$ cat config.mk
export PLATFORM = asap7
export DESIGN_NAME = ifetch
export DESIGN_NICKNAME = d
export VERILOG_FILES = /design/src/rtl/ifetch.sv
export SDC_FILE = /design/constraint.sdc
export NUM_CORES = 1
export LEC_CHECK = 0
export ABC_CLOCK_PERIOD_IN_PS = 220
export BUFFER_PORTS_ARGS = -buffer_cell BUFx2_ASAP7_75t_R
export CORE_MARGIN = 2
export CORE_UTILIZATION = 49
export CORNER = BC
export CTS_CLUSTER_DIAMETER = 5
export DETAILED_ROUTE_END_ITERATION = 7
export PLACE_DENSITY = 0.76
export SLEW_MARGIN = 20
export SYNTH_ARGS = -nofsm -noshare
export SYNTH_HDL_FRONTEND = slang
export SYNTH_SLANG_ARGS = --single-unit
$ cat constraint.sdc
# times in ps, capacitances in fF
create_clock -name clock -period 220 [get_ports clock]
set_clock_uncertainty 10 [all_clocks]
set_input_delay 0 -clock clock [delete_from_list [all_inputs] [get_ports clock]]
set_output_delay 0 -clock clock [all_outputs]
set_load 1 [all_outputs]
$ cat src/rtl/ifetch.sv
// Instruction fetch stage: word-indexed PC, one-cycle fetch-to-decode latency,
// redirect over stall over advance, optional EBREAK halt (macro FETCH_HALT_EN).
//
// Parameters:
//   n           data/address width (n >= 32)
//   RESET_PC    word index fetched first after reset
// Ports:
//   clock       single clock, rising edge
//   reset       asynchronous, active-high
//   stall       decode cannot accept a new instruction
//   redirect    branch/jump replaces the PC
//   redirect_pc target word index, sampled only when redirect is high
//   imem_addr   word index presented to instruction memory (= PC)
//   imem_instr  instruction returned combinationally by instruction memory
//   if_instr    fetched instruction to decode
//   if_pc       word index of if_instr
//   if_valid    if_instr/if_pc are meaningful
//   halted      fetch stopped on EBREAK (tied 0 unless FETCH_HALT_EN)
module ifetch #(
    parameter int           n        = 32,
    parameter logic [n-1:0] RESET_PC = '0
) (
    input  logic         clock,
    input  logic         reset,
    input  logic         stall,
    input  logic         redirect,
    input  logic [n-1:0] redirect_pc,
    output logic [n-1:0] imem_addr,
    input  logic [n-1:0] imem_instr,
    output logic [n-1:0] if_instr,
    output logic [n-1:0] if_pc,
    output logic         if_valid,
    output logic         halted
);

    typedef enum logic {
        RUN  = 1'b0,
        HALT = 1'b1
    } state_t;

    localparam logic [n-1:0] ONE = {{(n-1){1'b0}}, 1'b1};

    state_t       state;
    logic [n-1:0] pc;
    logic [n-1:0] pc_inc;
    logic         in_halt;
    logic         is_halt;
    logic         do_redirect;
    logic         do_hold;
    logic         do_fetch;

    // PC+1 wraps modulo 2^n by construction.
    assign pc_inc    = pc + ONE;
    assign imem_addr = pc;
    assign in_halt   = (state == HALT);

`ifdef FETCH_HALT_EN
    localparam logic [n-1:0] EBREAK = n'(32'h0010_0073);
    logic halt_q;

    assign is_halt = (imem_instr == EBREAK);
    assign halted  = halt_q;
`else
    assign is_halt = 1'b0;
    assign halted  = 1'b0;
`endif

    // One-hot action: redirect beats everything, HALT or stall hold,
    // otherwise advance.
    always_comb begin
        do_redirect = 1'b0;
        do_hold     = 1'b0;
        do_fetch    = 1'b0;
        if (redirect) begin
            do_redirect = 1'b1;
        end else if (in_halt || stall) begin
            do_hold = 1'b1;
        end else begin
            do_fetch = 1'b1;
        end
    end

    always_ff @(posedge clock or posedge reset) begin
        if (reset) begin
            state    <= RUN;
            pc       <= RESET_PC;
            if_instr <= '0;
            if_pc    <= '0;
            if_valid <= 1'b0;
`ifdef FETCH_HALT_EN
            halt_q   <= 1'b0;
`endif
        end else begin
            unique case (1'b1)
                do_redirect: begin
                    // The word on imem this cycle is dropped; the target
                    // is captured on the following edge.
                    pc       <= redirect_pc;
                    if_valid <= 1'b0;
                    state    <= RUN;
`ifdef FETCH_HALT_EN
                    halt_q   <= 1'b0;
`endif
                end
                do_hold: begin
                    if (in_halt) begin
                        if_valid <= 1'b0;
                    end
                end
                do_fetch: begin
                    if_instr <= imem_instr;
                    if_pc    <= pc;
                    if_valid <= 1'b1;
                    if (is_halt) begin
                        // EBREAK is delivered once; PC parks on it.
                        state  <= HALT;
`ifdef FETCH_HALT_EN
                        halt_q <= 1'b1;
`endif
                    end else begin
                        pc <= pc_inc;
                    end
                end
                default: begin
                end
            endcase
        end
    end

endmodule

==> results.txt, run 1 <==
In the final layout, the share of cells above drive strength 1 is 55.03%. Setup violations remaining at the end of the flow were counted as 0. At the end of the flow, the number of nets in the layout was 1137.

The H-tree generated during clock tree synthesis spans 3 levels. The synthesized netlist devotes 1.456% of its cell area to XOR and XNOR gates. The run gives 1520 um as the sum of net half-perimeters after detailed placement.

The worst setup path is of the reg2reg kind. Max-cap violations in this run came to 0. The placeable core region was 151.6 um2. At the end of the flow the core is filled with cells to 76.53%. After detailed routing, the M4 layer carries 277 um of wire. The first routing iteration left 160 violations. Clock tree synthesis selected as its root buffer the cell BUFx4. The final route contains 7361 vias. The total overflow left after global routing is 0.

For the latest clock arrival within the worst-skew pair, the log shows 50 ps. After clock tree synthesis, the repair step resized 0 gates. In the synthesized netlist the dominant register cell turns out to be DFFASRHQNx1.

After routing the design area is 116.0 um2. In this run the tool buffered the top-level ports with 164 buffer cells. The endpoint arrival time on the critical path was 243 ps; the count of different cell masters after synthesis was 30. The largest single stage delay on the critical path is 54 ps.

The flow ran to the end, and the final reports show no timing, DRC or antenna violations. Async set or reset register ratio after synthesis: 100.0%. The tools report the number of fillers in the final layout as 747. The via count of the first global-routing pass was 6603. The logs give 60.60% for the normalized max-slew margin and 47.68% for the share of the yosys chip area belonging to registers. The first global-routing pass estimated 3461 um of wire. The area growth from synthesis to layout is 50.41%. In this run, placement finished with an instance count of 901.

The initial utilization of the core area, before any placement, comes to 50.88%. The cell area that synthesis handed to floorplanning was 77.11 um2. The die is 16.54 um tall. For this run, the total global-route usage over all layers was measured as 9.579%. The time the worst path needs with I/O delays and setup came out at 216.8 ps. The analysis attributes to cell leakage a power of 60.44 nW.

The area enclosed by the die boundary was 273.7 um2. The antenna cell count came out at 0. STA classifies the critical path endpoint as a register.

Top-level I/O count: 166. After detailed routing, the average wire length per cell comes to 1.987 um. The clock sink count was 97; the synthesized-area fraction occupied by ao, oa, aoi and oai cells was 18.43%. No sink is reached through more buffers than the 2 on the longest clock path.

The placer's final routability congestion estimate was 0.6048; the slew at the pin closest to its max-slew limit was 126.1 ps. For this design the ratio of total power to cell area is 15230 mW/mm2. Total count of hold-check failures in the final report: 0.

TritonCTS built the clock tree. The worst path buffer plus inverter count was 1; the number of antenna-violating nets in the routed design was 0. By area, the combinational part of the netlist is dominated by simple AND/OR/NAND/NOR gates. The run gives 44 as the pin count of the biggest net entering global routing. The floorplan has 45 rows. After the flow finishes, the layout carries non-filler instances totaling 1164. By instance count, the cell type seen most on the critical path is OR4x2. The cell area after placement is 95.95 um2.

The category of the worst setup path launch point is a register. The critical path goes through OR4x2 -> OR4x2 -> OA211x2 -> AOI211x1 -> BUFx2. In this run the worst path has a maximum fanout of 7. The synthesized design contains 97 register bits. Ratio of routed vias to standard cells: 6.324. Worst-path cell with the longest stage delay: DFFASRHQNx1.

The first detailed-routing pass ran for 4 iterations. The synthesized area per cell was 0.1379 um2; the cell count after synthesis was 559. Among cell families on the critical path, the largest total delay comes from simple AND/OR/NAND/NOR gates. Wire segments on M3 add up to 1159 um in the final route.

For the maximum clock frequency, the log shows 4612 MHz. Clock-pin slew was measured on the worst setup and hold paths at 22 ps. The synthesis warning total was 1; the total wire length was 2313 um. The post-route worst hold slack is 2.097 ps, and the simple-gate portion of the synthesized area is 21.12%. The logs give 247 ps for the worst path required time and 0 for the DRC violation count after routing. The final number of max-transition violations came out at 0. The detailed router put a total of 769 um of wire on M2. The area share of fa/ha/maj cells after synthesis is 0%, and the number of buffers added by the clock tree synthesis step is 9. Type of the most critical hold path: in2reg.

The post-route fraction of the period consumed by the critical path was 98.55%; the die extent in x was 16.54 um. Routed signal wires occupy layers up through M5. VDD sags by at most 4.826 mV.
## registers in the layout (all words and copies together), names as in the netlist
| signal | cells |
|---|---|
| if_pc | 32 |
| imem_addr | 32 |
| if_valid | 1 |
| if_instr | 32 |
## worst reg2reg max path, stage delays in order (launching register included)
cell         delay (ps)
DFFASRHQNx1          54
OR4x2                39
OR4x2                44
OA211x2              30
AOI211x1             10
BUFx2                16
## through the flow
stage          setup TNS [ps]  worst slack (ps)  power, mW
2_1_floorplan               0             6.928      1.070
3_3_place_gp                0             5.443      1.246
3_5_place_dp                0             2.839      1.252
4_1_cts                     0             2.725      1.737
5_1_grt              -0.08527          -0.08527      1.818
6_report                    0             3.181      1.766
## cells in the final DEF (no fill, tap or decap), types with 3 or more instances in the layout
| cell type | n |
|---|---|
| BUFx6f | 7 |
| AO31x2 | 3 |
| DFFASRHQNx1 | 97 |
| XNOR2x2 | 6 |
| BUFx3 | 39 |
| BUFx2 | 406 |
| OR2x2 | 6 |
| AND2x2 | 25 |
| OA21x2 | 64 |
| INVx1 | 108 |
| AOI21x1 | 3 |
| OA211x2 | 12 |
| OR5x1 | 11 |
| OR4x1 | 30 |
| NAND2x1 | 33 |
| OAI21x1 | 16 |
| AO221x1 | 3 |
| OR4x2 | 3 |
| NOR2x1 | 3 |
| TIEHIx1 | 97 |
| AND3x1 | 8 |
| AO21x1 | 12 |
| AOI22x1 | 9 |
| OR3x1 | 44 |
| BUFx4 | 9 |
| NOR3x1 | 6 |
## report_power, final
| part | total (mW) | leakage, nW | switching, mW | internal [mW] |
|---|---|---|---|---|
| combinational | 0.625 | 47.2 | 0.286 | 0.339 |
| sequential | 0.721 | 11.7 | 0.0492 | 0.672 |
| clock | 0.419 | 1.52 | 0.226 | 0.193 |
| total | 1.77 | 60.4 | 0.562 | 1.20 |
## final timing paths
path | cells after the start | end | start | slack (ps)
min in group asynchronous | 7 | imem_addr[26]$_DFFE_PP0P_ | reset | 10
min | 6 | if_instr[6]$_DFFE_PP0P_ | imem_instr[6] | 2
max in group asynchronous | 7 | imem_addr[7]$_DFFE_PP0P_ | reset | 137
min reg2reg | 1 | if_pc[12]$_DFFE_PP0P_ | if_pc[12]$_DFFE_PP0P_ | 30
max | 5 | imem_addr[14]$_DFFE_PP0P_ | imem_addr[6]$_DFFE_PP0P_ | 3
max reg2reg | 5 | imem_addr[14]$_DFFE_PP0P_ | imem_addr[6]$_DFFE_PP0P_ | 3
## cell usage after synthesis, drive strengths merged (6+ instances only)
master     instances  area [um2]
AND2              25       2.187
AND3               8      0.6998
AO21              12       1.050
AOI22              9       1.312
BUF               48       3.864
DFFASRHQN         97       36.77
INV              109       4.768
NAND2             33       2.887
NOR3               6      0.9623
OA21              64       6.532
OA211             12       1.400
OAI21             16       1.866
OR2                6      0.5249
OR3               45       3.980
OR4               33       3.412
OR5               11       1.283
XNOR2              6      0.9623
## cell type report
| cell class | count | area (um2) | area share, % |
|---|---|---|---|
| Clock buffer | 13 | 1.633 | 1.408 |
| Clock inverter | 3 | 0.2479 | 0.2137 |
| Inverter | 109 | 4.782 | 4.123 |
| Multi-Input combinational cell | 303 | 31.68 | 27.32 |
| Sequential cell | 97 | 36.77 | 31.70 |
| Tap cell | 90 | 2.624 | 2.263 |
| Tie cell | 98 | 4.287 | 3.696 |
| Timing Repair Buffer | 451 | 33.96 | 29.28 |
## logic make-up after synthesis
group,Yosys count
other cells,2
compound gates,125
xor+xnor,7
buf+inv,157
simple gates,171
flops,97
## repair_timing
item	in CTS	in global routing
endpoints found under the setup margin	1	3
setup buffers	4	2
hold buffers	186	55
pin swaps	1	0
hold endpoints to repair	102	87
## metal layers
metal  global-route usage, %  vias to the layer above
M7                         0                        -
M6                         0                        0
M5                     3.328                        0
M4                     2.807                      101
M3                     19.69                      623
M2                     20.75                     3878
M1                         -                     2759
No activity file was read; power rests on OpenSTA's default activity.
==> inputs of run 2 (changes only) <==
--- a/config.mk
+++ b/config.mk
@@ -7,12 +7,14 @@
 export LEC_CHECK = 0
 export ABC_CLOCK_PERIOD_IN_PS = 220
 export BUFFER_PORTS_ARGS = -buffer_cell BUFx2_ASAP7_75t_R
+export CELL_PAD_IN_SITES_DETAIL_PLACEMENT = 1
+export CELL_PAD_IN_SITES_GLOBAL_PLACEMENT = 2
 export CORE_MARGIN = 2
-export CORE_UTILIZATION = 49
+export CORE_UTILIZATION = 31
 export CORNER = BC
 export CTS_CLUSTER_DIAMETER = 5
 export DETAILED_ROUTE_END_ITERATION = 7
-export PLACE_DENSITY = 0.76
+export PLACE_DENSITY = 0.75
 export SLEW_MARGIN = 20
 export SYNTH_ARGS = -nofsm -noshare
 export SYNTH_HDL_FRONTEND = slang
==> results.txt, run 2 (synthesis results as in run 1) <==
Setup repair after global routing left no endpoint under its margin. After the last flow step, the layout net total stands at 1154. The wire-length estimate of the detail-placed layout is 1757 um. Endpoint of the most critical setup path: imem_addr[16]$_DFFE_PP0P_. TritonCTS built the clock tree. The congestion estimate from routability-driven global placement came to 0.5501. Internal power comes to 1.141 mW. The number of rows in the core area is 57.

The worst path in the final design needs a cycle of 214.4 ps, including I/O delays and setup. The die extent in x works out to 19.77 um. In this run the vertical extent of the chip is 19.77 um.

The deepest level of the CTS H-tree was 3; the DRC violation count after routing was 0. For this design the top-level I/O count stands at 166. At the worst endpoint, the required time is 249 ps.

The clock transition at the registers of the reported paths was 24 ps. The cell area after placement is 96.94 um2, and the slew at the pin closest to its max-slew limit is 90.80 ps. The clock sink count is 97, and the number of violations of the max-capacitance limit is 0. Across the VDD grid, the largest voltage drop is 3.441 mV. The average detailed-routed wire length per instance works out to 2.100 um. The most common cell after layout, fill and taps aside was BUFx2. In this run the deepest clock path goes through 2 buffers. The register-to-register setup slack was 6 ps. Gates resized during post-CTS repair numbered 0.

Clock tree synthesis inserted a total of 9 buffers. The worst-path cell with the longest stage delay was DFFASRHQNx1. The ratio of routed vias to standard cells works out to 6.060. Entering global routing, the biggest net connects 47 pins. Summed over all nets, the switching power comes to 0.5702 mW. Derived from the worst setup path, the maximum achievable clock frequency is 4664 MHz. The tools report the placeable core region as 241.8 um2. The overall via count from detail_route is 7296, and the total count of hold-check failures in the final report is 0.

The first global-routing pass estimated 3746 um of wire. The stage delay of the slowest cell on the critical path is 45 ps. The flow ran to the end, and the final reports show no timing, DRC or antenna violations. The wire length on M4 is 183 um. The critical path start-end classification is reg2reg.

The library cells used most frequently in the layout, excluding fill and tap cells, are 424 x BUFx2, 108 x INVx1, 97 x DFFASRHQNx1, 97 x TIEHIx1, 64 x OA21x2. Dividing the final minimum period by the clock period gives 97.46%. Summed over all layers, the global routing overflow is 0.

The type of the most critical hold path was in2reg. The finished layout cell area was 117.3 um2; the latest clock arrival within the worst-skew pair was 51 ps. Along the worst path, the maximum fanout reaches 6. The worst register-to-register path ends at imem_addr[16]$_DFFE_PP0P_. Traced cell by cell, the critical path runs through BUFx3 -> OR4x1 -> OR4x1 -> BUFx3 -> OAI21x1 -> OA211x2 -> BUFx2.

The number of buffers and inverters on the critical path is 3. The antenna cell count is 0, and the power density over cell area is 14580 mW/mm2. For the total wire length, the log shows 2529 um. The worst hold path begins at imem_instr[0]. Measured in cells, the most critical reg-to-reg path has a length of 7.

The first detailed-routing pass took 3 iterations. The count of buffers inserted at the top-level ports is 164, and the endpoint arrival time on the critical path is 243 ps. For this configuration, the core starts out at a cell density of 31.89%. Combinational cells account for 37.5% of the total power.

The tree is rooted in a BUFx4. The cell family contributing the most delay on the critical path is simple AND/OR/NAND/NOR gates. The logs give 7.412% for the global routing usage summed across all routing layers and 6910 for the via count of the first global-routing pass. The analysis attributes to cell leakage a power of 60.51 nW. In the final timing run, aggregate negative setup slack is 0 ps. The startpoint of the worst setup timing path was imem_addr[10]$_DFFE_PP0P_. Sequential cells burn 42.1% of the power. The logs give 167 for the DRC violation total after the first TritonRoute iteration and 943 um for the wire length the detailed router placed on M2. The final number of max-transition violations is 0. The detail route stage leaves a number of antenna-violating nets equal to 0.

The number of setup violations in the final report was 0; the fraction of power spent switching nets was 33.33%. The critical path crosses 7 cells after its start point. Wire segments on M3 add up to 1286 um in the final route. The proportion of layout cells with a drive suffix above 1 is 55.69%.

The run gives 390.9 um2 as the area enclosed by the die boundary. Clock network fraction of design power: 20.4%. The worst setup path is captured at a register. The worst setup path is launched from a register.

The worst register-to-register path begins at imem_addr[10]$_DFFE_PP0P_. The normalized max-slew margin came out at 71.63%. Compared with the post-synthesis result, the final layout area differs by 52.11%.
run 2: per-stage QoR:
step                power (mW)  setup WS (ps)  cells  utilization [%]  hold slack [ps]
CTS                      1.692          6.402   1135            46.42           -35.01
finish                   1.711          5.583   1204            48.50            2.942
global placement         1.257          15.24    929            40.09            3.580
global route             1.778         0.2786   1204            48.50            1.153
detailed placement       1.263          13.82    929            40.09            4.189
floorplan                1.070          6.928    655                -           -9.352
run 2: timing repair:
| action | in CTS | in global routing |
|---|---|---|
| setup buffers | 0 | 1 |
| endpoints found under the hold margin | 95 | 31 |
| hold buffers | 191 | 68 |
| endpoints found under the setup margin | 0 | 1 |
run 2: area by class of cell:
type | count | area, um2
fill | 1779 | 124.5
sequential | 97 | 36.77
timing repair buffer | 468 | 35.06
multi-input combinational | 303 | 31.68
inverter | 109 | 4.782
tie | 98 | 4.287
tap | 114 | 3.324
clock buffer | 10 | 0.9914
clock inverter | 5 | 0.3937
run 2: routing by layer:
| metal | share of wire [%] | track usage [%] |
|---|---|---|
| M2 | 37 | 15.61 |
| M3 | 51 | 15.96 |
| M4 | 7.2 | 2.081 |
| M5 | 4.5 | 2.281 |
| M6 | 0 | 0 |
| M7 | 0 | 0 |
run 2: worst min path at each step:
stage	endpoint	slack (ps)	depth (start not counted)
6_report	if_instr[0]$_DFFE_PP0P_	3	6
5_1_grt	if_instr[0]$_DFFE_PP0P_	1	6
4_1_cts	if_instr[19]$_DFFE_PP0P_	-35	3
3_5_place_dp	imem_addr[6]$_DFFE_PP0P_	4	2
3_3_place_gp	imem_addr[20]$_DFFE_PP0P_	4	3
2_1_floorplan	imem_addr[20]$_DFFE_PP0P_	-9	2
run 2: power groups by stage:
stage	sequential [mW]	clock [mW]	combinational, mW
2_1_floorplan	0.736	0	0.334
3_3_place_gp	0.736	0	0.521
3_5_place_dp	0.738	0	0.525
4_1_cts	0.720	0.356	0.616
5_1_grt	0.725	0.376	0.677
6_report	0.720	0.349	0.642
run 2: worst reg2reg max path, delay by kind of cell (launching register included):
| kind | cells | stage delay, ps |
|---|---|---|
| AND/OR/NAND/NOR | 2 | 60 |
| AO/OA/AOI/OAI | 2 | 32 |
| flip-flops | 1 | 45 |
| buffers and inverters | 3 | 55 |
==> inputs of run 3 (changes only) <==
--- a/config.mk
+++ b/config.mk
@@ -14,6 +14,7 @@
 export CORNER = BC
 export CTS_CLUSTER_DIAMETER = 5
 export DETAILED_ROUTE_END_ITERATION = 7
+export GPL_TIMING_DRIVEN = 0
 export PLACE_DENSITY = 0.75
 export SLEW_MARGIN = 20
 export SYNTH_ARGS = -nofsm -noshare
==> results.txt, run 3 (synthesis results as in run 1) <==
Dividing the final minimum period by the clock period gives 98.87%. Setup repair after global routing could not meet its margin everywhere. Latest clock arrival within the worst-skew pair: 52 ps. The run gives 7.893% as the global routing usage summed across all routing layers.

Entering global routing, the biggest net connects 36 pins. After layout, the worst setup slack is 2.497 ps. The die covers 390.9 um2. The number of buffers added by the clock tree synthesis step came out at 9. The path with the worst hold slack has its endpoint at imem_addr[14]$_DFFE_PP0P_. The net count of the finished layout is 1187. Max-cap violations in this run came to 0. The first TritonRoute pass finished after 4 iterations. The library cells used most frequently in the layout, excluding fill and tap cells, are 466 x BUFx2, 108 x INVx1, 97 x DFFASRHQNx1, 97 x TIEHIx1, 64 x OA21x2.

The total count of hold-check failures in the final report is 0, and the proportion of layout cells with a drive suffix above 1 is 57.12%. The area growth from synthesis to layout is 56.46%. STA classifies the critical path startpoint as a register.

The tools report the number of fillers in the final layout as 1827. The startpoint identified for the worst register-to-register timing path is imem_addr[0]$_DFFE_PP0P_. The chip height came out at 19.77 um. For this design the top-level I/O count stands at 166.

For this design the ratio of total power to cell area is 14980 mW/mm2. The run gives 1837 um as the sum of net half-perimeters after detailed placement. Leakage dissipation: 63.24 nW. The worst pin sits at a relative slew slack of 67.10%. The initialized floorplan defines 57 standard-cell rows.

The run gives 0 as the DRC violation count after routing. Clock-pin slew was measured on the worst setup and hold paths at 24 ps. The endpoint arrival time on the critical path is 255 ps, and the slew at the pin closest to its max-slew limit is 105.3 ps.

The deepest level of the CTS H-tree came out at 3. The flow ran to the end, and the final reports show no timing, DRC or antenna violations. The number of setup violations in the final report came out at 0. The library cell used most frequently in the layout, excluding fill and tap cells, is BUFx2. The routed design uses 240 um of M4 wire. The peak fanout along the critical path is 7. For the initial cell density of the core, the log shows 31.89%. Average detailed-routed wire length per instance: 2.178 um. TritonCTS built the clock tree. The tools report the overall via count from detail_route as 7582.

In this run the most critical hold path is launched from redirect_pc[14]. The count of buffers inserted at the top-level ports came out at 163. Before CTS, the worst setup slack after placement is -10.99 ps. The tools report the antenna cell count as 0.

In this run the register-to-register setup slack is 2 ps. Worst path required time: 257 ps. The worst register-to-register path ends at imem_addr[31]$_DFFE_PP0P_. The via count of the first global-routing pass was 7026.

The worst-case IR drop observed on VDD is 4.023 mV. Final hold analysis gives a worst-case slack of 1.809 ps. Startpoint of the worst setup timing path: imem_addr[0]$_DFFE_PP0P_.

For this run, the top clock speed supported by timing is 4598 MHz. At the end of routability-driven placement, the weighted congestion stood at 0.5525. The final number of max-transition violations is 0, and the ratio of routed vias to standard cells is 6.124. The run gives 0 as the number of antenna-violating nets in the routed design.

Counting I/O delays and the setup requirement, the final critical path takes 217.5 ps. The DRC violation total after the first TritonRoute iteration came out at 90. The critical path start-end classification was reg2reg. The number of cells on the worst reg-to-reg path is 6. Root cell of the clock tree: BUFx4. The total overflow left after global routing is 0. For the setup TNS after final layout, the log shows 0 ps. The placeable core region is 241.8 um2, and the total wire length is 2696 um. For this run, the share of the core covered by cells in the final layout is 49.89%. The first global-routing pass estimated 3922 um of wire. The sort of element at the end of the critical path is a register.

The type of the most critical hold path was in2reg. After detailed routing, the wire length on M2 is 987 um. The clock net in this run drives a total of 97 sinks. The clock passes through at most 2 buffers. The M3 wirelength from detailed routing was 1353 um. The number of instances on the worst hold path was 7. The die is 19.77 um wide.
## run 3: cell types whose count changed in the layout (fill, tap and decap cells not counted), moves of 2 or more
| cell | delta |
|---|---|
| BUFx12 | +2 |
| BUFx16f | +2 |
| BUFx2 | +42 |
| BUFx3 | -10 |
## run 3: what timing repair did
item,CTS,global route
setup buffers,18,9
pin swaps,1,6
hold buffers,196,67
endpoints found under the hold margin,169,27
endpoints found under the setup margin,10,10
gates resized for setup,0,2
## run 3: area by class of cell
cell class	instances	area (um2)	area share [%]
plain buffers	46	3.630	3.009
clock inverters	4	0.6124	0.5076
tie cells	98	4.287	3.553
flip-flops and latches	97	36.77	30.48
well taps	114	3.324	2.755
multi-input cells	303	31.65	26.24
inverters	109	4.797	3.976
repair buffers	455	34.12	28.28
clock buffers	12	1.458	1.208
## run 3: worst max-delay path, cell delays in order (launching register included)
cell         delay, ps
DFFASRHQNx1         42
BUFx3               19
OR4x1               34
OR4x2               37
BUFx3               19
OR4x1               25
OA211x2             25
## run 3: metrics by stage
step / area (um2) / instances / power, mW
5_1_grt: 120.7 / 1238 / 1.870
6_report: 120.7 / 1238 / 1.807
3_3_place_gp: 96.52 / 932 / 1.250
3_5_place_dp: 97.19 / 934 / 1.254
2_1_floorplan: 81.31 / 655 / 1.070
4_1_cts: 115.1 / 1164 / 1.783
## run 3: worst max-delay path by stage
stage                                      endpoint  slack, ps  depth (start not counted)
after floorplan           imem_addr[19]$_DFFE_PP0P_          7                          5
after global placement        if_pc[22]$_DFFE_PP0P_        -34                          2
after detailed placement  imem_addr[19]$_DFFE_PP0P_        -11                          5
after CTS                 imem_addr[17]$_DFFE_PP0P_          1                          6
after global routing      imem_addr[31]$_DFFE_PP0P_         -3                          6
final                     imem_addr[31]$_DFFE_PP0P_          2                          6
## run 3: metal layers
layer  GRT usage [%]  part of all wire [%]
M2             16.98                    37
M3             16.69                    50
M4             2.330                   8.9
M5             2.322                   4.3
M6                 0                     0
M7                 0                     0
## run 3: power breakdown
part | internal (mW) | total, mW | leakage, nW | switching (mW)
sequential | 0.672 | 0.716 | 11.7 | 0.0441
clock | 0.180 | 0.429 | 1.50 | 0.249
combinational | 0.362 | 0.662 | 50.0 | 0.300
